### config.mk
export PLATFORM = asap7
export DESIGN_NAME = hazard_unit
export DESIGN_NICKNAME = d
export VERILOG_FILES = /design/src/rtl/hazard_pkg.sv /design/src/rtl/hazard_cmp.sv /design/src/rtl/hazard_unit.sv
export SDC_FILE = /design/constraint.sdc
export NUM_CORES = 1
export LEC_CHECK = 0
export BUFFER_PORTS_ARGS = -buffer_cell BUFx2_ASAP7_75t_R
export CORE_ASPECT_RATIO = 1.5
export CORE_MARGIN = 1
export CORE_UTILIZATION = 32
export CORNER = TC
export CTS_CLUSTER_SIZE = 28
export DETAILED_ROUTE_END_ITERATION = 8
export PLACE_DENSITY = 0.76
export SYNTH_ARGS = -nofsm -noshare
export SYNTH_HDL_FRONTEND = slang
export SYNTH_SLANG_ARGS = --single-unit
### constraint.sdc
# times in ps, capacitances in fF
create_clock -name CLK -period 220 [get_ports CLK]
set_clock_uncertainty 20 [all_clocks]
set_input_delay 22 -clock CLK [delete_from_list [all_inputs] [get_ports CLK]]
set_output_delay 22 -clock CLK [all_outputs]
set_load 2 [all_outputs]
### src/rtl/hazard_pkg.sv
// Shared types and constants for the pipeline hazard unit.
package hazard_pkg;

  localparam int unsigned HZ_REG_W = 5;

  typedef logic [HZ_REG_W-1:0] regbits_t;

  typedef enum logic [1:0] {
    StRun     = 2'd0,
    StMemWait = 2'd1,
    StHalted  = 2'd2
  } hz_state_t;

  localparam int unsigned HZ_STATES = 3;

endpackage

### src/rtl/hazard_cmp.sv
// Load-use comparator: flags a load in EX whose destination feeds the instruction in ID.
// Register 0 is hard-wired to zero, so it never creates a dependency.
module hazard_cmp #(
  parameter int unsigned REG_W = 5
) (
  input  logic [REG_W-1:0] id_rs,
  input  logic [REG_W-1:0] id_rt,
  input  logic [REG_W-1:0] ex_rd,
  input  logic             ex_memread,
  output logic             load_use
);

  // Match either source against the load destination, masking r0.
  always_comb begin
    load_use = ex_memread && (ex_rd != '0) && ((ex_rd == id_rs) || (ex_rd == id_rt));
  end

endmodule

### src/rtl/hazard_unit.sv
// Pipeline hazard unit: stalls, bubbles and flushes for the 5-stage datapath.
// Optional statistics counters are built when HAZARD_STATS_EN is defined; otherwise the
// counter ports are tied to zero.
module hazard_unit
  import hazard_pkg::*;
#(
  parameter int unsigned REG_W = 5,
  parameter int unsigned CNT_W = 32
) (
  input  logic             CLK,
  input  logic             RST,
  input  logic [REG_W-1:0] id_rs,
  input  logic [REG_W-1:0] id_rt,
  input  logic [REG_W-1:0] ex_rd,
  input  logic             ex_memread,
  input  logic             mem_dreq,
  input  logic             dhit,
  input  logic             ihit,
  input  logic             mem_branch,
  input  logic             wb_halt,
  output logic             pc_en,
  output logic             ifid_en,
  output logic             idex_en,
  output logic             exmem_en,
  output logic             memwb_en,
  output logic             ifid_flush,
  output logic             idex_flush,
  output logic             exmem_flush,
  output logic             halted,
  output logic [CNT_W-1:0] stall_cnt,
  output logic [CNT_W-1:0] flush_cnt
);

  hz_state_t state_q, state_d;
  logic      load_use;
  logic      branch_fire;

  hazard_cmp #(
    .REG_W(REG_W)
  ) u_cmp (
    .id_rs     (id_rs),
    .id_rt     (id_rt),
    .ex_rd     (ex_rd),
    .ex_memread(ex_memread),
    .load_use  (load_use)
  );

  // State register; reset drops straight back to RUN from any state.
  always_ff @(posedge CLK or posedge RST) begin
    if (RST) begin
      state_q <= StRun;
    end else begin
      state_q <= state_d;
    end
  end

  // Priority decode of enables/flushes and next state.
  always_comb begin
    state_d     = state_q;
    pc_en       = 1'b0;
    ifid_en     = 1'b0;
    idex_en     = 1'b0;
    exmem_en    = 1'b0;
    memwb_en    = 1'b0;
    ifid_flush  = 1'b0;
    idex_flush  = 1'b0;
    exmem_flush = 1'b0;
    branch_fire = 1'b0;
    halted      = 1'b0;
    unique case (state_q)
      StRun: begin
        if (wb_halt) begin
          // Let the halt retire through WB, freeze everything upstream.
          memwb_en = 1'b1;
          state_d  = StHalted;
        end else if (mem_dreq && !dhit) begin
          state_d = StMemWait;
        end else if (mem_branch) begin
          {pc_en, ifid_en, idex_en, exmem_en, memwb_en} = 5'b11111;
          {ifid_flush, idex_flush, exmem_flush}         = 3'b111;
          branch_fire = 1'b1;
        end else if (load_use) begin
          // Hold PC and IF/ID, inject one bubble into EX.
          {idex_en, exmem_en, memwb_en} = 3'b111;
          idex_flush = 1'b1;
        end else if (!ihit) begin
          // Fetch not ready: push a bubble into ID, let the rest drain.
          {ifid_en, idex_en, exmem_en, memwb_en} = 4'b1111;
          ifid_flush = 1'b1;
        end else begin
          {pc_en, ifid_en, idex_en, exmem_en, memwb_en} = 5'b11111;
        end
      end
      StMemWait: begin
        // WB is frozen here, so wb_halt is deliberately ignored.
        if (dhit) begin
          {pc_en, ifid_en, idex_en, exmem_en, memwb_en} = 5'b11111;
          state_d = StRun;
          if (mem_branch) begin
            {ifid_flush, idex_flush, exmem_flush} = 3'b111;
            branch_fire = 1'b1;
          end
        end
      end
      StHalted: begin
        halted = 1'b1;
      end
      default: begin
        state_d = StRun;
      end
    endcase
  end

`ifdef HAZARD_STATS_EN
  localparam logic [CNT_W-1:0] CntOne = 1;

  logic [CNT_W-1:0] stall_cnt_q, flush_cnt_q;

  // Event counters; wrap naturally at 2^CNT_W.
  always_ff @(posedge CLK or posedge RST) begin
    if (RST) begin
      stall_cnt_q <= '0;
      flush_cnt_q <= '0;
    end else begin
      if (!pc_en && (state_q != StHalted)) begin
        stall_cnt_q <= stall_cnt_q + CntOne;
      end
      if (branch_fire) begin
        flush_cnt_q <= flush_cnt_q + CntOne;
      end
    end
  end

  assign stall_cnt = stall_cnt_q;
  assign flush_cnt = flush_cnt_q;
`else
  assign stall_cnt = '0;
  assign flush_cnt = '0;
`endif

endmodule
==> results of run 1 <==
## power by group through the flow
stage | clock network, mW | registers, mW | logic (mW)
floorplan | 0 | 0.00768 | 0.0445
global placement | 0 | 0.00768 | 0.0354
detailed placement | 0 | 0.00768 | 0.0356
CTS | 0.0197 | 0.00758 | 0.0368
global route | 0.0204 | 0.00757 | 0.0399
finish | 0.0196 | 0.00758 | 0.0377
## what timing repair did
item | in CTS | in global routing
hold buffers | 4 | 0
pin swaps | 3 | 2
setup buffers | 1 | 2
setup endpoints to repair | 8 | 7
gates resized for setup | 12 | 4
hold endpoints to repair | 4 | 0
## path summary, 6_finish.rpt
kind	from	slack, ps	end
setup / recovery	state_q[1]	-47	pc_en
hold / removal	RST	2	state_q[0]
setup reg to reg	state_q[0]	42	state_q[0]
hold reg to reg	state_q[0]	67	state_q[1]
max in group asynchronous	RST	162	state_q[1]
min in group CLK	wb_halt	14	state_q[1]
## kinds of logic after synthesis
| kind of cell | count (synthesis) | synth area share [%] |
|---|---|---|
| AOI/OAI and AO/OA | 12 | 13.9 |
| xor gates and xnor gates | 10 | 16.1 |
| buffers and inverters | 73 | 50.9 |
| DFF | 2 | 7.55 |
| other | 2 | 0.871 |
| and+or+nand+nor | 11 | 10.6 |
## cell usage after synthesis (all sizes together)
| cell type | count | area, um^2 |
|---|---|---|
| AND2 | 2 | 0.175 |
| AO211 | 1 | 0.233 |
| OR3 | 1 | 0.0875 |
| AO32 | 1 | 0.117 |
| OR5 | 3 | 0.365 |
| AO21 | 3 | 0.262 |
| TIEHI | 1 | 0.0437 |
| OA211 | 3 | 0.350 |
| OR2 | 1 | 0.0875 |
| INV | 7 | 0.306 |
| TIELO | 1 | 0.0437 |
| AOI21 | 2 | 0.233 |
| XOR2 | 10 | 1.62 |
| BUF | 66 | 4.81 |
| NAND2 | 1 | 0.0875 |
| OA21 | 2 | 0.204 |
| DFFASRHQN | 2 | 0.758 |
| AND3 | 3 | 0.262 |
## worst register-to-register path, stage by stage (launching register included)
cell,delay (ps)
DFFASRHQNx1,59
INVx1,17
BUFx3,19
AO21x1,19
AND3x1,26
## per-layer routing
metal  up-vias  wire length [um]  share of wire [%]  global-route usage (%)
M7           -                 0                  0                       0
M6           0                 0                  0                       0
M5           0                50                 22                    5.59
M4          48                52                 23                    4.76
M3         103                79                 34                    7.18
M2         336                48                 21                    5.62
M1         310                 -                  -                       -
## through the flow
step	area, um^2	total power [mW]	worst slack [ps]	utilization [%]	setup TNS (ps)
after floorplan	12.9	0.0522	-15.6	-	-57.4
after global placement	12.3	0.0431	-31.8	40.1	-121
after detailed placement	12.3	0.0433	-32.1	40.1	-128
after CTS	13.2	0.0640	-51.2	43.0	-310
after global routing	13.5	0.0679	-54.8	44.0	-359
final	13.5	0.0648	-47.1	44.0	-290
## final cells by class
type	instances	share of cell area (%)
clock buffer	3	1.63
inverter	7	2.49
multi-input combinational	33	30.4
sequential	2	5.63
tap	50	10.8
tie	66	21.5
timing repair buffer	44	27.5
==> results.md, run 1 <==
* Status: finished, violations left
* Violated checks: negative setup slack
* Syn_area_per_cell at 0.0913 um^2
* GP Congestion at 0.496
* Leak at 11.1 nW
* Crit path max-delay family: compound AO/OA/AOI/OAI gates
* Synth cell types at 20
* Max stage delay cell, worst path: DFFASRHQNx1
* PD cells at around 4800 nW/um^2
* DR DRC count at 0
* Post-DRT Antenna Nets at 0
* Initial Util at 32.8%
* Maximum clock frequency at 3740 MHz
* First-pass DRT Iterations at 3
* Die Ht at 8.86 um
* Flop pwr share at 11.7%
* Root Buffer: BUFx2
* Antenna Cells at 0
* DIE AREA at between 50 and 60 um^2
* Sequential area share after synthesis at 7.55%
* Routed len/inst at 1.12 um
* Grt ovf at 0
* Width of the die at 6.57 um
* Routed vias at roughly 800
* Headroom to the max-slew limit at 90.6%
* Bufs and invs on worst path at 2
* Worst skew pair latency at 33 ps
* Flops & latches, synth at 2
* Setup CP Type: reg2out
* First-pass GRT wire length at ~340 um
* Cells after Synth at 110
* Fraction of layout cells with a size suffix above 1 at 43.9%
* Most used cell, CP: BUFx3
* Post-layout minimum cycle time at 267 ps
* Clock power frac at 30.2%
* Tcrit/Tclk final at 121%
* # IOs at 96
* Setup ws final at -47.1 ps
* Number of endpoints failing setup at the final stage at 9
* RSZ-0062 raised after global routing: yes
* Max stage delay on crit path at 58 ps
* CTS Sinks at 2
* Multi-input logic area at 4.10 um^2
* Maximum vdd drop at 1.88 mV
* Switching pwr at a little under 0.03 mW
* Aggregate routed wire length at 230 um
* Crit path required time at around 180 ps
* Drt initial violations at 12
* Max-slew violation count at 0
* Hold WC Path Type: in2async
* GRT Util Overall at 4.55%
* H-tree depth at 1
* Non-filler cells, final at around 200
* Final hold vios at 0
* Worst R2R Path Depth at 4
* Sw Ratio at 45.1%
* Core area at 30.6 um^2
* Port bufs at 31
* Register area at 0.758 um^2
* Worst-margin pin slew at ~30 ps
* MaxCap Viol Count at 0
* Post-DR vias/cell at between 3 and 4
* CP max FO at 6
* Placed instance count at 195
* Worst-case clock buffer depth at 2
* CTS tree: built
* Rows at 25
* CP Capture Type: output pin
* Commonest non-fill, non-tap cell in the layout: TIELOx1
* Most flop-heavy register: state_q
* CP startpoint kind: flip-flop
* CP Cell Sequence: BUFx3 > AND3x1 > AO21x2 > OA211x2 > BUFx3
* Fill cells at 189
* Synth-to-layout area growth at 34.0%
* Clock slew at reported path FFs at 8 ps
* Largest registers: state_q x2
* Largest net degree at the start of global routing at 7
* DP HPWL at 214 um
* Worst Path Arrival at 225 ps
* CTS Buf Count at 3
* Syn. warnings at 1
* Nets at 180
* Int Pwr at 0.0356 mW
* Largest register FFs at 2
* WP depth at 5
* Vias in the first global route at 904
* WHS at 2.09 ps
* Logic pwr share at 58.1%
* Commonest cells after routing, fill and taps aside: TIELOx1 (64), BUFx2 (29), BUFx3 (14)
* Cell area after synthesis at 10.0 um^2
Power figures use the tool's default switching activity.
==> run 2, diff against run 1 <==
Settings changed: BUFFER_PORTS_ARGS -buffer_cell BUFx2_ASAP7_75t_R to unset, CORE_ASPECT_RATIO 1.5 to unset, CORE_UTILIZATION 32 to 52, DONT_BUFFER_PORTS set to 1, GPL_TIMING_DRIVEN set to 0, PLACE_DENSITY 0.76 to 0.69.
==> results.md, run 2 (same netlist as run 1, synthesis figures left out) <==
* Status: finished, violations left
* Violated checks: negative setup slack
* Root Buffer: BUFx2
* CTS Buf Count at 3
* CTS tree: built
* First-pass GRT wire length at 426 um
* Grt M3 use at 16.9%
* Flop pwr share at between 10% and 20%
* Setup CP Type: reg2out
* H-tree depth at 1
* RSZ-0062 raised after global routing: yes
* Die Ht at 6.40 um
* Placed instance count at 204
* CP startpoint kind: flip-flop
* Post-layout minimum cycle time at 274 ps
* Non-filler cells, final at 221
* DR DRC count at 0
* Routed len/inst at 1.32 um
* DIE AREA at just over 40 um^2
* Initial Util at 57.4%
* Commonest cells after routing, fill and taps aside: BUFx2 (75), TIELOx1 (64), XOR2x2 (9)
* DP HPWL at 257 um
* Headroom to the max-slew limit at around 87%
* Worst Path Arrival at around 230 ps
* Max-slew violation count at 0
* Switching pwr at 0.0299 mW
* Layer with the highest usage: M3
* Post-DRT Antenna Nets at 0
* Vias in the first global route at 940
* Hold WC Path Type: in2async
* Synth-to-layout area growth at 51.4%
* Post-DR vias/cell at ~4.2
* Maximum vdd drop at 1.52 mV
* Final hold vios at 0
* Commonest non-fill, non-tap cell in the layout: BUFx2
* Critical R2R Capture: state_q[0]
* CP Capture Type: output pin
* Most flop-heavy register: state_q
* Core area at around 17 um^2
* Antenna Cells at 0
* # IOs at 96
* Clock power frac at 25.7%
* Port bufs at 0
* Sw Ratio at 39.4%
* Worst R2R Path Depth at 5
* MaxCap Viol Count at 0
* Reg-to-reg startpoint: state_q[0]
* Tcrit/Tclk final at 124%
* Aggregate routed wire length at just under 300 um
* Crit path required time at approximately 180 ps
* Number of endpoints failing setup at the final stage at 8
* M2 wire length at 67 um
* CTS Sinks at 2
* Logic pwr share at 64.4%
* WL M4 at 63 um
* Largest registers: state_q x2
* GRT M2 Usage at 10.9%
* GRT Util Overall at 8.39%
* Worst-margin pin slew at 40.6 ps
* WHS at roughly 1.2 ps
* PD cells at 4990 nW/um^2
* Grt ovf at 0
* Nets at roughly 220
* Int Pwr at 0.0460 mW
* Largest register FFs at 2
* M4 usage at 7.86%
* Drt initial violations at 2
* Maximum clock frequency at 3660 MHz
* Setup ws final at -53.6 ps
* Leak at 16.0 nW
* Routed vias at roughly 940
* Rows at 15
* M3 Wirelength at between 100 and 150 um
* Worst-case clock buffer depth at 2
* CP max FO at 7
* Flop-to-flop setup slack at ~4.5 ps
* GP Congestion at 0.524
* Width of the die at 6.40 um
* Clock slew at reported path FFs at 7 ps
* First-pass DRT Iterations at 3
* Worst skew pair latency at 33 ps
* Largest net degree at the start of global routing at 8
* Fraction of layout cells with a size suffix above 1 at 53.9%
==> run 2: changes by cell type in the layout (fill, tap and decap cells not counted), sizes merged <==
cell / before / now
BUF: 47 / 83
==> run 2: routing by layer <==
metal  share of wire (%)  vias up
M7                     0        -
M6                     0        0
M5                    11        0
M4                    22       45
M3                    44      127
M2                    23      382
M1                     -      381
==> run 2: power by group through the flow <==
stage | clock (mW) | sequential [mW] | combinational [mW]
2_1_floorplan | 0 | 0.00768 | 0.0445
4_1_cts | 0.0193 | 0.00758 | 0.0468
6_report | 0.0195 | 0.00758 | 0.0489
3_3_place_gp | 0 | 0.00768 | 0.0448
3_5_place_dp | 0 | 0.00768 | 0.0450
5_1_grt | 0.0198 | 0.00758 | 0.0514
==> run 2: cell type report <==
cell class              instances  area, um^2
inverters                       7       0.321
well taps                      30       0.875
tie cells                      66        2.89
repair buffers                 14        1.11
clock buffers                   3       0.219
multi-input cells              33        4.08
fillers                        97        2.29
flip-flops and latches          2       0.758
plain buffers                  66        4.96
==> run 2: worst max-delay path: stages (launching register included) <==
cell,delay (ps)
DFFASRHQNx1,66
INVx1,19
AND3x1,24
AO21x1,27
BUFx6f,22
OA211x2,40
==> run 2: metrics by stage <==
stage | utilization, % | power, mW | instance area [um^2] | setup TNS [ps] | setup WS [ps]
3_5_place_dp | 78.5 | 0.0527 | 13.7 | -123 | -26.4
3_3_place_gp | 78.5 | 0.0525 | 13.7 | -105 | -22.7
5_1_grt | 86.9 | 0.0788 | 15.2 | -350 | -57.8
6_report | 86.9 | 0.0759 | 15.2 | -318 | -53.6
2_1_floorplan | - | 0.0522 | 12.9 | -57.4 | -15.6
4_1_cts | 84.6 | 0.0737 | 14.8 | -322 | -55.6
==> run 2: worst max path at each step <==
stage                     from    endpoint  cells after the start
global route        state_q[0]  idex_flush                      5
floorplan           state_q[1]  ifid_flush                      4
global placement    state_q[1]  ifid_flush                      4
detailed placement  state_q[1]       pc_en                      4
finish              state_q[0]       pc_en                      5
CTS                 state_q[0]  idex_flush                      5
==> run 2: timing repair <==
item / CTS / global route
setup endpoints to repair: 7 / 9
pin swaps: 2 / 3
hold buffers: 8 / 0
gates resized for setup: 0 / 4
hold endpoints to repair: 4 / 0
setup buffers: 3 / 3
cloned: 0 / 0
==> run 3, diff against run 2 <==
Settings changed: CORE_MARGIN 1 to 1.5, SETUP_SLACK_MARGIN set to 5.0.
==> results.md, run 3 (same netlist as run 1, synthesis figures left out) <==
* First-pass GRT wire length at 431 um
* Worst Path Arrival at 226 ps
* # IOs at 96
* Non-filler cells, final at 221
* CP Capture Type: output pin
* Core area at ~18 um^2
* Layer with the highest usage: M3
* Grt ovf at 0
* CTS Buf Count at 3
* Vias in the first global route at 879
* Nets at 216
* Number of endpoints failing setup at the final stage at 7
* Leak at 16.0 nW
* Largest registers: state_q x2
* GRT M2 Usage at 10.5%
* Final Cell Area at 15.2 um^2
* M4 usage at 7.33%
* Fraction of layout cells with a size suffix above 1 at 53.9%
* Width of the die at 7.40 um
* Fill cells at a little under 100
* Largest net degree at the start of global routing at 8
* Worst-case clock buffer depth at 2
* Largest register FFs at 2
* PD cells at 5030 nW/um^2
* Multi-input logic area at between 4 and 5 um^2
* Maximum vdd drop at between 1.5 and 2 mV
* Headroom to the max-slew limit at between 90% and 100%
* CTS tree: built
* MaxCap Viol Count at 0
* Most flop-heavy register: state_q
* Violated checks: negative setup slack
* Post-DR vias/cell at about 4.1
* Die Ht at 7.40 um
* DIE AREA at 54.7 um^2
* GRT Util Overall at 6.84%
* Drt initial violations at 3
* Root Buffer: BUFx2
* Tcrit/Tclk final at 122%
* CP max FO at 7
* Status: finished, violations left
* Worst R2R Path Depth at 5
* Initial Util at 56.7%
* Worst-margin pin slew at 31.9 ps
* First-pass DRT Iterations at 2
* Maximum clock frequency at 3730 MHz
* Clock slew at reported path FFs at 8 ps
* Routed vias at 913
* Setup CP Type: reg2out
* Routed len/inst at around 1.4 um
* H-tree depth at 1
* Setup ws final at -48.2 ps
* Synth-to-layout area growth at 51.4%
* Port bufs at 0
* Final hold vios at 0
* Hold WC Path Type: in2async
* Post-layout minimum cycle time at between 200 and 300 ps
* Post-DRT Antenna Nets at 0
* Register area at 0.758 um^2
* DR DRC count at 0
* CTS Sinks at 2
* Aggregate routed wire length at 320 um
* CP startpoint kind: flip-flop
* Rows at 15
* Crit path required time at ~180 ps
* Worst skew pair latency at between 30 and 40 ps
* RSZ-0062 raised after global routing: yes
* Grt M3 use at 11.4%
* Placed instance count at 204
* DP HPWL at 288 um
* Max-slew violation count at 0
* Commonest non-fill, non-tap cell in the layout: BUFx2
* Commonest cells after routing, fill and taps aside: BUFx2 (75), TIELOx1 (64), XOR2x2 (9)
* Antenna Cells at 0
* Setup TNS at -240 ps
* DP Worst Slack at -24.8 ps
* Placed cell area at 13.7 um^2
* GP Congestion at 0.528
* WHS at 1.80 ps
-- run 3: per-stage QoR --
step | util (%) | power [mW]
floorplan | - | 0.0522
global placement | 77.5 | 0.0525
detailed placement | 77.5 | 0.0526
CTS | 84.6 | 0.0736
global route | 85.8 | 0.0805
finish | 85.8 | 0.0765
-- run 3: layout make-up --
| class | count | area share [%] |
|---|---|---|
| buffer | 66 | 32.6 |
| clock buffer | 3 | 1.44 |
| inverter | 7 | 2.11 |
| multi-input combinational | 33 | 26.8 |
| sequential | 2 | 4.99 |
| tap | 30 | 5.75 |
| tie | 66 | 19.0 |
| timing repair buffer | 14 | 7.29 |
-- run 3: path summary, 6_finish.rpt --
path / to / slack [ps] / from
hold / removal: state_q[1] / 2 / RST
min in group CLK: state_q[1] / 11 / wb_halt
setup / recovery: pc_en / -48 / state_q[1]
setup reg to reg: state_q[0] / 21 / state_q[0]
hold reg to reg: state_q[1] / 87 / state_q[0]
max in group asynchronous: state_q[0] / 163 / RST
-- run 3: layer usage --
| metal | up-vias | wire [um] |
|---|---|---|
| M7 | - | 0 |
| M6 | 0 | 0 |
| M5 | 0 | 39 |
| M4 | 40 | 71 |
| M3 | 115 | 120 |
| M2 | 377 | 89 |
| M1 | 381 | - |
-- run 3: report_power, final --
| part | switching [mW] | total (mW) | internal (mW) |
|---|---|---|---|
| Combinational | 0.0243 | 0.0492 | 0.0248 |
| Sequential | 0.000000000161 | 0.00758 | 0.00758 |
| Clock | 0.00622 | 0.0198 | 0.0136 |
| Total | 0.0305 | 0.0765 | 0.0460 |
-- run 3: worst max-delay path, cell delays in order (launching register included) --
cell,delay [ps]
DFFASRHQNx1,60
OA211x2,46
AO21x1,25
BUFx6f,21
OA211x2,40
-- run 3: repair_timing --
action                                 4_1_cts  5_1_grt
endpoints found under the hold margin        4        0
setup endpoints to repair                    7        9
hold buffers                                 8        0
resized for setup                            1        3
pin swaps                                    1        1
setup buffers                                5        1
